<file path="config.mk">
export PLATFORM = asap7
export DESIGN_NAME = edge_evt_sched
export DESIGN_NICKNAME = d
export VERILOG_FILES = /design/src/rtl/edge_evt_sched.sv
export SDC_FILE = /design/constraint.sdc
export NUM_CORES = 1
export LEC_CHECK = 0
export CAP_MARGIN = 10
export CELL_PAD_IN_SITES_DETAIL_PLACEMENT = 2
export CELL_PAD_IN_SITES_GLOBAL_PLACEMENT = 2
export CORE_MARGIN = 1
export CORE_UTILIZATION = 40
export CORNER = BC
export DETAILED_ROUTE_END_ITERATION = 8
export DONT_BUFFER_PORTS = 1
export PLACE_DENSITY_LB_ADDON = 0.1
export SLEW_MARGIN = 10
export SYNTH_ARGS = -nofsm -noshare
export SYNTH_HDL_FRONTEND = slang
export SYNTH_SLANG_ARGS = --single-unit
</file>
<file path="constraint.sdc">
# times in ps, capacitances in fF
create_clock -name clk_i -period 440 [get_ports clk_i]
set_input_delay 132 -clock clk_i [delete_from_list [all_inputs] [get_ports clk_i]]
set_output_delay 132 -clock clk_i [all_outputs]
set_load 1 [all_outputs]
</file>
<file path="src/rtl/edge_evt_sched.sv">
// Multi-channel edge detector feeding a round-robin single-event scheduler.
// Optional per-channel debounce filter: define EDGE_SCHED_DEBOUNCE_EN.
module edge_evt_sched #(
  parameter int unsigned CHN_NUM  = 4,
  parameter int unsigned STAGE    = 2,
  parameter int unsigned DB_WIDTH = 8
) (
  input  logic                       clk_i,
  input  logic                       rst_n_i,
`ifdef EDGE_SCHED_DEBOUNCE_EN
  input  logic [DB_WIDTH-1:0]        db_thr_i,
`endif
  input  logic [CHN_NUM-1:0]         dat_i,
  input  logic [CHN_NUM-1:0]         en_i,
  input  logic [CHN_NUM-1:0]         re_en_i,
  input  logic [CHN_NUM-1:0]         fe_en_i,
  output logic [CHN_NUM-1:0]         dat_o,
  output logic                       evt_valid_o,
  input  logic                       evt_ready_i,
  output logic [$clog2(CHN_NUM)-1:0] evt_chn_o,
  output logic                       evt_type_o,
  output logic [CHN_NUM-1:0]         ovf_o,
  input  logic                       ovf_clr_i
);

  localparam int unsigned CW = $clog2(CHN_NUM);

  if (CHN_NUM < 2 || CHN_NUM > 32 || STAGE < 2 || DB_WIDTH < 1) begin : g_bad_param
    $error("edge_evt_sched: parameter out of range");
  end

  typedef enum logic {IDLE, HOLD} state_t;

  state_t             state_q, state_d;
  logic [CHN_NUM-1:0] sync_q [STAGE];
  logic [CHN_NUM-1:0] sync_lvl;
  logic [CHN_NUM-1:0] lvl;
  logic [CHN_NUM-1:0] hist_q;
  logic [CHN_NUM-1:0] rise, fall, qual;
  logic [CHN_NUM-1:0] pend_q, typ_q;
  logic [CHN_NUM-1:0] gnt_vec, drop, accept;
  logic [CW-1:0]      ptr_q;
  logic [CW-1:0]      gnt_idx, gnt_try;
  logic               gnt_found, grant, hs;
  int unsigned        scan_j;

  always_ff @(posedge clk_i) begin
    if (!rst_n_i) begin
      for (int unsigned k = 0; k < STAGE; k++) sync_q[k] <= '0;
    end else begin
      sync_q[0] <= dat_i;
      for (int unsigned k = 1; k < STAGE; k++) sync_q[k] <= sync_q[k-1];
    end
  end

  assign sync_lvl = sync_q[STAGE-1];

`ifdef EDGE_SCHED_DEBOUNCE_EN
  logic [CHN_NUM-1:0]  filt_q;
  logic [DB_WIDTH-1:0] cnt_q [CHN_NUM];

  // Level is accepted once it has differed from the filtered value for db_thr_i+1 cycles.
  always_ff @(posedge clk_i) begin
    if (!rst_n_i) begin
      filt_q <= '0;
      for (int unsigned c = 0; c < CHN_NUM; c++) cnt_q[c] <= '0;
    end else begin
      for (int unsigned c = 0; c < CHN_NUM; c++) begin
        if (sync_lvl[c] == filt_q[c]) begin
          cnt_q[c] <= '0;
        end else if (cnt_q[c] >= db_thr_i) begin
          filt_q[c] <= sync_lvl[c];
          cnt_q[c]  <= '0;
        end else begin
          cnt_q[c] <= cnt_q[c] + 1'b1;
        end
      end
    end
  end

  assign lvl = filt_q;
`else
  assign lvl = sync_lvl;
`endif

  assign dat_o = lvl;
  assign rise  = ~hist_q & lvl;
  assign fall  = hist_q & ~lvl;
  assign qual  = en_i & ((rise & re_en_i) | (fall & fe_en_i));

  // First pending channel at or after ptr, wrapping.
  always_comb begin
    gnt_found = 1'b0;
    gnt_idx   = '0;
    gnt_try   = '0;
    scan_j    = 0;
    for (int unsigned i = 0; i < CHN_NUM; i++) begin
      scan_j = 32'(ptr_q) + i;
      if (scan_j >= CHN_NUM) scan_j = scan_j - CHN_NUM;
      gnt_try = CW'(scan_j);
      if (!gnt_found && pend_q[gnt_try]) begin
        gnt_found = 1'b1;
        gnt_idx   = gnt_try;
      end
    end
  end

  assign grant   = (state_q == IDLE) && gnt_found;
  assign hs      = (state_q == HOLD) && evt_ready_i;
  assign gnt_vec = grant ? (CHN_NUM'(1) << gnt_idx) : '0;
  // A pending slot being granted this cycle is free to take the new edge.
  assign drop    = qual & pend_q & ~gnt_vec;
  assign accept  = qual & ~drop;

  always_comb begin
    state_d = state_q;
    case (state_q)
      IDLE:    if (|pend_q) state_d = HOLD;
      HOLD:    if (evt_ready_i) state_d = IDLE;
      default: state_d = IDLE;
    endcase
  end

  always_ff @(posedge clk_i) begin
    if (!rst_n_i) state_q <= IDLE;
    else          state_q <= state_d;
  end

  assign evt_valid_o = (state_q == HOLD);

  always_ff @(posedge clk_i) begin
    if (!rst_n_i) begin
      hist_q     <= '0;
      pend_q     <= '0;
      typ_q      <= '0;
      ovf_o      <= '0;
      ptr_q      <= '0;
      evt_chn_o  <= '0;
      evt_type_o <= 1'b0;
    end else begin
      hist_q <= lvl;
      pend_q <= en_i & (qual | (pend_q & ~gnt_vec));
      typ_q  <= (accept & rise) | (~accept & typ_q);
      ovf_o  <= (ovf_clr_i ? '0 : ovf_o) | drop;
      if (grant) begin
        evt_chn_o  <= gnt_idx;
        evt_type_o <= typ_q[gnt_idx];
      end
      if (hs) ptr_q <= (evt_chn_o == CW'(CHN_NUM - 1)) ? '0 : evt_chn_o + CW'(1);
    end
  end

endmodule

</file>
After elaboration in Yosys (flattened, before gate mapping)
Memory sizes are Yosys's and may differ from the RTL's.
Index checks and enable logic that the tools add are counted.
{"block": "classes", "div": 0, "n_addsub": 8, "n_shift": 1, "eq_ne": 1, "multipliers": 0, "reduce_logical": 9, "n_mux": 32, "magnitude_cmp": 9, "bitwise_logic": 24}
{"op": "$and 4x4->4", "n": 12}
{"op": "$not 4->4", "n": 5}
{"op": "$mux 2", "n": 9}
{"op": "$mux 4", "n": 4}
{"op": "$or 4x4->4", "n": 4}
{"op": "$lt 2x3->1 const B", "n": 5}
{"op": "$mux 1", "n": 13}
{"op": "$bmux 1 s2", "n": 5}
{"op": "$ge 3x3->1 const B", "n": 3}
{"op": "$sub 2x1->2 const B", "n": 4}
{"op": "$add 2x2->3 const B", "n": 2}
{"op": "$logic_and 1x1->1", "n": 5}
{"op": "$reduce_or 4->1", "n": 1}
{"op": "$shl 1x2->4 const A", "n": 1}
{"op": "$add 2x1->3 const B", "n": 1}
{"op": "$ge 2x3->1 const B", "n": 1}
{"op": "$logic_not 1->1", "n": 3}
{"op": "$add 2x1->2 const B", "n": 1}
{"op": "$eq 2x2->1 const B", "n": 1}
{"op": "$or 1x1->1", "n": 2}
{"op": "$pmux 1 s2", "n": 1}
{"op": "$not 1->1", "n": 1}
{"block": "word_totals", "mem_count": 1, "ramBits": 8, "inputBits": 20, "wordCells": 93, "latch_bits": 0, "out_inout_bits": 12, "mem_bits_ro": 0, "ff_bits": 22}
{"name": "sync_q", "words": 2, "word_bits": 4, "read_ports": 2, "rd_ports_with_merged_regs": 0, "wr": 2, "line": "35", "rtl": "logic [CHN_NUM-1:0] sync_q [STAGE];"}

Longest topological paths before layout
Gate-level depths: netlist of run 1.
{"block": "logic_depth", "depth_word": 23, "ltp_mapped": 8, "depth_no_buf": 6}

Worst setup path after synthesis of run 1
OpenSTA, ideal clock, no wires.
{"block": "synth_path", "kind": "input to register", "startpoint": "input port fe_en_i[3]", "endpoint": "register typ_q[3]", "t_required_ps": 425.0, "slack_ps": 209.3, "n_path_buf": 0, "t_arrival_ps": 215.7, "stages": 5, "setup_time_ps": 15.0, "path_cell_list": "AND3x1 -> AO21x1 -> AND2x2 -> AND4x1 -> OR2x2"}
{"block": "synth_via", "elab_chain_cells": 10, "elab_cells_between_ends": 11, "classes_between": "bitwise: 11"}
{"item": "from (decl)", "line": "16", "rtl": "input logic [CHN_NUM-1:0] fe_en_i,"}
{"item": "$and 4x4->4 (*)", "line": "89", "rtl": "assign qual = en_i & ((rise & re_en_i) | (fall & fe_en_i));"}
{"item": "$or 4x4->4 (*)", "line": "89"}
{"item": "$and 4x4->4 (*)", "line": "89"}
{"item": "$and 4x4->4 (2 in series)", "line": "112", "rtl": "assign drop = qual & pend_q & ~gnt_vec;"}
{"item": "$not 4->4", "line": "113", "rtl": "assign accept = qual & ~drop;"}
{"item": "$and 4x4->4 (*)", "line": "113"}
{"item": "$not 4->4", "line": "143", "rtl": "typ_q <= (accept & rise) | (~accept & typ_q);"}
{"item": "$and 4x4->4", "line": "143"}
{"item": "$or 4x4->4 (*)", "line": "143"}
{"item": "to (signal assigned)", "line": "143"}
{"item": "to (decl)", "line": "40", "rtl": "logic [CHN_NUM-1:0] pend_q, typ_q;"}
Every way passes the cells marked *; elsewhere a longest branch is shown, timed or not.
A chain may end at the register's enable or synchronous reset.

Final worst setup path of run 1
{"block": "layout_path", "startpoint": "register state_q, in the netlist evt_valid_o", "endpoint": "output port evt_valid_o"}
{"item": "from (decl)", "line": "34", "rtl": "state_t state_q, state_d;"}
{"item": "from (signal assigned)", "line": "126", "rtl": "else state_q <= state_d;"}
{"item": "to (decl)", "line": "18", "rtl": "output logic evt_valid_o,"}
No word-level cell between the ends.

==> reports/results.ini, run 1 <==
[cells_and_area]
syn2layout_area_growth_pct=7.79
drive_gt1_share_pct=32.3
num_antenna_cells=0
final_common_cell=DFFHQNx1
layout.nets=177
final_cell_mix=DFFHQNx1, INVx1, AND2x2

[logic_synthesis]
ys_warn_count=1
synthFlopType=DFFHQNx1
netlist_area_um2=20.8
syn_area_per_cell_um2=0.129
ys_ff_latch=30
postSynthCellCount=161
synthArstFlopShare_pct=0
synth.distinct_cells=30
syn_nets=181
ys_seq_area_share_pct=42.1

[worst_setup_path]
crit_path_start_kind=flop
path_max_fanout=9
worstSetupPathType=flop to output port
crit_chain=INVx2
worstPathArrival_ps=106
slowest_stage=DFFHQNx1
worst_ep_required_time_ps=308
crit_path_end_kind=output port
path_buf_inv=1
cpLargestDelayFamily=flip-flops
cp_slowest_stage_delay_ps=48

[die]
io-pin-count=32
coreArea_um2=50.0
row_count=26
initial_core_util_pct=41.5
dieHeight_um=9.21
die_area_um2=84.8
die_width_um=9.21

[worst_hold_path]
holdCritPathClass=flop to flop

[global_routing]
overflow=0
grt_usage_pct=5.43
grt_max_degree=28
grt_pass1_vias=1322
grt_pass1_wl_um=581

[clocking]
cts_resized=0
cts_buffers=5
cts_num_sinks=30
cts-root-buf=BUFx2
clkTransAtPathRegs_ps=22
htree_num_levels=2
ctsHoldBuffers=0
insertion_delay_ps=37
cts.path.max_buffers=2
cts_tree=done
cts_setup_buffers=0

[timing]
timing.setup.tns_ps=0
setup_viol=0
relSlewSlack_pct=78.5
rsz0062_at_grt=false
layout_setup_ws_ps=202
drv_slew=0
worstMarginPinSlew_ps=68.9
fmax_mhz=4190
final.period_utilization_pct=54.2
finalHoldViolCount=0
post-route-min-period_ps=238
clock_skew_ps=2.77

[placement]
detailedPlace.worstSlack_ps=206
port_buffers=0
gp_congestion=0.495
dp_hpwl_um=279

[detailed_routing]
drc=0
ant_nets=0
vias_per_cell=6.13
route.vias.total=1287
detail_route.first_pass.iterations=3
routed_wl_um=351
drt-wirelength-per-cell_um=1.67
drt_iter0_markers=10

[flow_run]
maxCapViolations=0

[power_and_ir_drop]
peakVddDrop_uv=2360
cellPowerDensity_nw_per_um2=10200
power.leakage_nw=13.7

[outcome]
outcome=finished clean

-- per-layer routing --
metal	global-route usage, %	routed length [um]
M7	0	0
M6	0	0
M5	2.63	24
M4	3.52	30
M3	10.3	163
M2	10.3	133
-- Yosys cell counts, types with 2 or more instances --
| library cell | instances | share of area (%) |
|---|---|---|
| BUFx6f | 2 | 1.4 |
| OR4x1 | 2 | 0.98 |
| OA21x2 | 7 | 3.4 |
| NAND2x1 | 7 | 2.9 |
| AOI21x1 | 3 | 1.7 |
| DFFHQNx1 | 30 | 42 |
| BUFx2 | 6 | 2.1 |
| AOI211x1 | 2 | 1.7 |
| INVx1 | 22 | 4.6 |
| INVx2 | 3 | 0.84 |
| AND2x2 | 14 | 5.9 |
| OA211x2 | 9 | 5.1 |
| AO32x1 | 2 | 1.1 |
| NOR2x1 | 10 | 4.2 |
| AO21x1 | 8 | 3.4 |
| BUFx4f | 2 | 1.1 |
| OAI21x1 | 5 | 2.8 |
| AND4x1 | 3 | 1.5 |
| OR2x2 | 5 | 2.1 |
| AND3x1 | 9 | 3.8 |
-- final timing paths --
kind / to / cells past startpoint / start / slack (ps)
max reg2reg: typ_q[0] / 6 / ptr_q[1] / 225
min: sync_q[0][5] / 1 / sync_q[0][1] / 34
min reg2reg: sync_q[0][5] / 1 / sync_q[0][1] / 34
max: evt_valid_o / 1 / evt_valid_o / 202
-- state kept, by name, indices dropped and copies added (netlist names) --
name	count
evt_type_o	1
hist_q	4
sync_q	8
ptr_q	2
evt_chn_o	2
evt_valid_o	1
pend_q	4
ovf_o	4
typ_q	4
-- cells by family (layout without fill, tap and decap cells) --
family	after synthesis	after routing	synth area share, %
XOR/XNOR	1	1	0.772
flip-flops	30	30	42.1
buffers and inverters	37	34	10.9
AND/OR/NAND/NOR	51	51	21.8
AO/OA/AOI/OAI	42	42	24.4
-- per-stage QoR --
stage / cells / power, mW / hold slack, ps / util (%) / instance area (um2)
finish: 210 / 0.229 / 33.9 / 44.8 / 22.4
global route: 210 / 0.234 / 35.7 / 44.8 / 22.4
CTS: 210 / 0.231 / 34.3 / 44.8 / 22.4
detailed placement: 202 / 0.130 / 33.4 / 42.5 / 21.2
global placement: 202 / 0.130 / 33.1 / 42.5 / 21.2
floorplan: 161 / 0.132 / 32.8 / - / 20.8
-- area by class of cell --
| class | count | area (um2) |
|---|---|---|
| Clock buffer | 8 | 1.15 |
| Tap cell | 52 | 1.52 |
| Sequential cell | 30 | 8.75 |
| Multi-Input combinational cell | 94 | 9.77 |
| Fill cell | 318 | 27.6 |
| Inverter | 26 | 1.21 |
-- power by group --
part / internal (mW) / leakage [nW] / total [mW] / switching [mW]
clock: 0.0660 / 0.989 / 0.103 / 0.0367
sequential: 0.106 / 4.91 / 0.109 / 0.00310
combinational: 0.00818 / 7.81 / 0.0166 / 0.00845
Note: power is estimated with default switching activity, not from simulation.
==> run 2, diff against run 1 <==
- CORE_UTILIZATION: 40 -> 39
- clock period: 440 -> 220 ps (I/O delays scaled with it)
==> run 2 against run 1 <==
Effect of this change:
- via count grew 1.3%
- count of clock-buffer cells in the layout unchanged
- global-route usage grew 0.16 points
- worst hold slack got worse by 7.0 ps
- register-to-register slack worse by 210 ps
- flip-flop and latch count did not move
- first-iteration DRC count is 20% lower
- critical path depth rose by 5
==> reports/results.ini, run 2 (synthesized netlist as in run 1, its figures left out) <==
[timing]
relSlewSlack_pct=83.1  ; was 78.5%
worstMarginPinSlew_ps=54.1  ; was 68.9 ps
final.period_utilization_pct=93.2
finalHoldWorstSlack_ps=26.9  ; was 33.9 ps
fmax_mhz=4880
post-route-min-period_ps=205
setup_viol=0  ; unchanged
clock_skew_ps=2.40  ; was 2.77 ps
finalHoldViolCount=0  ; unchanged
rsz0062_at_grt=false  ; unchanged
drv_slew=0  ; unchanged
timing.setup.tns_ps=0  ; unchanged

[global_routing]
grt_pass1_wl_um=601  ; was 581 um
grt_pass1_vias=1344  ; was 1322
grt_max_degree=28  ; unchanged
overflow=0  ; unchanged
grt_usage_pct=5.59  ; was 5.43%

[clocking]
ctsHoldBuffers=0  ; unchanged
insertion_delay_ps=36  ; was 37 ps
clkTransAtPathRegs_ps=20  ; was 22 ps
cts_setup_buffers=0  ; unchanged
cts-root-buf=BUFx2  ; unchanged
cts_tree=done  ; unchanged
cts_num_sinks=30  ; unchanged
cts_resized=0  ; unchanged
cts.path.max_buffers=2  ; unchanged
htree_num_levels=2  ; unchanged
cts_buffers=5  ; unchanged

[die]
dieHeight_um=9.30  ; was 9.21 um
row_count=26  ; unchanged
die_width_um=9.30  ; was 9.21 um
die_area_um2=86.5  ; was 84.8 um2
initial_core_util_pct=40.9  ; was 41.5%
io-pin-count=32  ; unchanged
coreArea_um2=50.8  ; was 50.0 um2

[detailed_routing]
vias_per_cell=6.15  ; was 6.13
ant_nets=0  ; unchanged
drc=0  ; unchanged
m2Wirelength_um=135  ; was 133 um
detail_route.first_pass.iterations=2  ; was 3
drt_iter0_markers=8  ; was 10
wl_m3_um=170  ; was 163 um
routed_wl_um=368  ; was 351 um
wl_m4_um=36  ; was 30 um
drt-wirelength-per-cell_um=1.74  ; was 1.67 um
route.vias.total=1304  ; was 1287

[cells_and_area]
final_common_cell=DFFHQNx1  ; unchanged
layout.nets=179  ; was 177
largest_reg_flops=8  ; unchanged
regMostFlops=sync_q  ; unchanged
final_cell_mix=DFFHQNx1, INVx1, AND2x2  ; unchanged
fin_area_um2=22.2  ; was 22.4 um2
syn2layout_area_growth_pct=6.88  ; was 7.79%
drive_gt1_share_pct=33.1  ; was 32.3%
num_antenna_cells=0  ; unchanged

[worst_setup_path]
worst_ep_required_time_ps=246  ; was 308 ps
worstSetupPathType=flop to flop  ; was flop to output port
crit_path_start_kind=flop  ; unchanged
r2r_setup_slack_ps=15  ; was 225 ps
worstPathArrival_ps=231  ; was 106 ps
crit_path_end_kind=flop  ; was output port
path_max_fanout=10  ; was 9

[worst_hold_path]
holdCritPathClass=primary input to flop  ; was flop to flop

[placement]
dp_hpwl_um=292  ; was 279 um
port_buffers=0  ; unchanged
post_dp_cell_area_um2=21.4  ; was 21.2 um2
gp_congestion=0.503  ; was 0.495

[power_and_ir_drop]
cellPowerDensity_nw_per_um2=18000  ; was 10200 nW/um2
peakVddDrop_uv=2400  ; was 2360 uV
power.leakage_nw=13.6  ; was 13.7 nW

[outcome]
outcome=finished clean  ; unchanged

[flow_run]
maxCapViolations=0  ; unchanged

## run 2: power by group
part | switching, mW | internal [mW]
combinational | 0.0179 | 0.0169
sequential | 0.00565 | 0.212
clock | 0.0698 | 0.0776
## run 2: cell type report
cell class | instances | area, um2
fill | 320 | 28.6
tap | 52 | 1.52
multi-input combinational | 94 | 9.77
inverter | 26 | 1.21
clock buffer | 8 | 0.787
timing repair buffer | 2 | 0.175
sequential | 30 | 8.75
## run 2: through the flow
step | util (%) | power (mW) | std cells | setup WS (ps)
floorplan | - | 0.263 | 161 | 27.3
global placement | 42.2 | 0.261 | 204 | 20.1
detailed placement | 42.2 | 0.261 | 204 | 16.9
CTS | 43.7 | 0.403 | 212 | 15.9
global route | 43.7 | 0.412 | 212 | 11.9
finish | 43.7 | 0.400 | 212 | 14.9
## run 2: path summary, 6_finish.rpt
kind                startpoint            to  cells past startpoint
setup / recovery      ptr_q[1]      typ_q[0]                      6
hold / removal         rst_n_i     pend_q[1]                      1
setup reg to reg      ptr_q[1]      typ_q[0]                      6
hold reg to reg   sync_q[0][2]  sync_q[0][6]                      1
## run 2: layer usage
layer	GRT usage, %	up-vias	part of all wire, %
M3	10.4	55	46
M7	0	-	0
M5	3.13	0	7.1
M6	0	0	0
M4	3.89	23	9.8
M2	10.2	700	37
M1	-	526	-
## run 2: critical path, stage by stage, from the launching register on
cell	delay, ps
DFFHQNx1	60
INVx3	8
OR3x1	20
OA211x2	40
OA31x2	27
OR4x1	28
AOI21x1	9
==> run 3, diff against run 2 <==
- PLACE_DENSITY: default -> 0.83
- PLACE_DENSITY_LB_ADDON: 0.1 -> default
==> run 3 against run 2 <==
Effect of this change:
- core utilization shrank 0.40 points
- die area stayed put
- register-to-register slack got worse by 6 ps
- global-route usage rose by 0.23 points
- non-clock buffer count unchanged
- combinational power is essentially flat
- critical path depth is the same
- wire length up 4.6%
- flip-flop and latch count is the same
- total power shrank 7.5%
- worst hold slack worse by 0.85 ps
- first-iteration DRC count is 130% higher
- critical path type unchanged
==> reports/results.ini, run 3 (synthesized netlist as in run 1, its figures left out) <==
[outcome]
outcome=finished clean  ; unchanged

[flow_run]
maxCapViolations=0  ; unchanged

[detailed_routing]
ant_nets=0  ; unchanged
route.vias.total=1340  ; was 1304
drc=0  ; unchanged
detail_route.first_pass.iterations=3  ; was 2
routed_wl_um=385  ; was 368 um
vias_per_cell=6.32  ; was 6.15
drt_iter0_markers=18  ; was 8
drt-wirelength-per-cell_um=1.82  ; was 1.74 um

[cells_and_area]
drive_gt1_share_pct=33.1  ; unchanged
largest_reg_flops=8  ; unchanged
layout.nets=179  ; unchanged
syn2layout_area_growth_pct=5.90  ; was 6.88%
num_antenna_cells=0  ; unchanged
utilization_pct=43.3  ; was 43.7%
regMostFlops=sync_q  ; unchanged
final_cell_mix=DFFHQNx1, INVx1, AND2x2  ; unchanged
fillers=325  ; was 320
stdcell_count=212  ; unchanged
final_common_cell=DFFHQNx1  ; unchanged

[timing]
final.period_utilization_pct=96.1  ; was 93.2%
fmax_mhz=4730  ; was 4880 MHz
timing.setup.tns_ps=0  ; unchanged
setup_viol=0  ; unchanged
clock_skew_ps=2.89  ; was 2.40 ps
rsz0062_at_grt=false  ; unchanged
worstMarginPinSlew_ps=61.8  ; was 54.1 ps
relSlewSlack_pct=80.7  ; was 83.1%
post-route-min-period_ps=211  ; was 205 ps
finalHoldViolCount=0  ; unchanged
drv_slew=0  ; unchanged

[worst_hold_path]
hold_path_end=sync_q[0][1]  ; was pend_q[1]
holdCritPathClass=primary input to flop  ; unchanged
holdCritStartpoint=dat_i[1]  ; was rst_n_i
min_path_cells=1  ; unchanged

[clocking]
cts_num_sinks=30  ; unchanged
clkTransAtPathRegs_ps=22  ; was 20 ps
cts_tree=done  ; unchanged
cts_setup_buffers=0  ; unchanged
cts.path.max_buffers=2  ; unchanged
cts_buffers=5  ; unchanged
ctsHoldBuffers=0  ; unchanged
cts_resized=0  ; unchanged
insertion_delay_ps=37  ; was 36 ps
htree_num_levels=2  ; unchanged
cts-root-buf=BUFx2  ; unchanged

[placement]
dp_cells=204  ; unchanged
dp_hpwl_um=301  ; was 292 um
gp_congestion=0.500  ; was 0.503
port_buffers=0  ; unchanged

[die]
die_width_um=9.30  ; unchanged
io-pin-count=32  ; unchanged
row_count=26  ; unchanged
dieHeight_um=9.30  ; unchanged
initial_core_util_pct=40.9  ; unchanged
coreArea_um2=50.8  ; unchanged
die_area_um2=86.5  ; unchanged

[worst_setup_path]
crit_start=ptr_q[1]  ; unchanged
crit_path_start_kind=flop  ; unchanged
worstPathArrival_ps=238  ; was 231 ps
path_buf_inv=1  ; unchanged
worstSetupPathType=flop to flop  ; unchanged
r2r-start=ptr_q[1]  ; unchanged
cp_slowest_stage_delay_ps=64  ; was 60 ps
worst_r2r_endpoint=typ_q[0]  ; unchanged
rr_worst_depth=6  ; unchanged
worst_ep_required_time_ps=247  ; was 246 ps
crit_chain=INVx3, OR3x1, OA211x2, OA31x2, OR4x1, AOI21x1  ; unchanged
r2r_setup_slack_ps=9  ; was 15 ps
path_max_fanout=10  ; unchanged
cpLargestDelayFamily=compound AO/OA/AOI/OAI gates  ; unchanged
slowest_stage=DFFHQNx1  ; unchanged
crit_path_end_kind=flop  ; unchanged

[power_and_ir_drop]
cellPowerDensity_nw_per_um2=16800  ; was 18000 nW/um2
finalPower_mw=0.370  ; was 0.400 mW
peakVddDrop_uv=2130  ; was 2400 uV
power.leakage_nw=13.4  ; was 13.6 nW

[global_routing]
grt_pass1_wl_um=625  ; was 601 um
grt_max_degree=28  ; unchanged
overflow=0  ; unchanged
grt_usage_pct=5.81  ; was 5.59%
use_m4_pct=3.28  ; was 3.89%
grt_pass1_vias=1388  ; was 1344
top_usage_layer=M3  ; unchanged
gr-usage-m2_pct=11.0  ; was 10.2%
use_m3_pct=11.2  ; was 10.4%

==> run 3: how the worst max path moves through the flow <==
stage / end / slack [ps] / cells past startpoint
5_1_grt: typ_q[0] / 2 / 6
4_1_cts: typ_q[0] / 9 / 6
6_report: typ_q[0] / 9 / 6
2_1_floorplan: typ_q[0] / 27 / 8
3_5_place_dp: typ_q[0] / 11 / 6
3_3_place_gp: typ_q[0] / 16 / 6
==> run 3: per-stage QoR <==
stage               hold slack [ps]  cell area [um2]  setup WS [ps]
floorplan                      32.8             20.8           27.3
global placement               32.9             21.4           16.0
detailed placement             33.5             21.4           11.0
CTS                            25.1             22.0           8.78
global route                   23.4             22.0           2.40
finish                         26.1             22.0           8.61
==> run 3: routing by layer <==
metal / vias up / routed length, um
M4: 25 / 35
M6: 0 / 0
M5: 0 / 26
M7: - / 0
M1: 526 / -
M2: 727 / 144
M3: 62 / 179
==> run 3: power by group <==
group          internal (mW)  switching, mW
sequential             0.212        0.00592
combinational         0.0169         0.0177
clock                 0.0445         0.0730
==> run 3: worst register-to-register path: cells and delay by family, from the launching register on <==
kind,cells,stage delay (ps)
AOI/OAI and AO/OA,3,79
buffers and inverters,1,9
DFF,1,64
and+or+nand+nor,2,50
==> run 3: cell type report <==
class                   count  area (um2)  share of cell area (%)
multi-input cells          94        9.77                    44.4
repair buffers              2       0.175                   0.795
flip-flops and latches     30        8.75                    39.8
inverters                  26        1.21                    5.50
clock buffers               7       0.510                    2.32
clock inverters             1      0.0729                   0.331
well taps                  52        1.52                    6.89
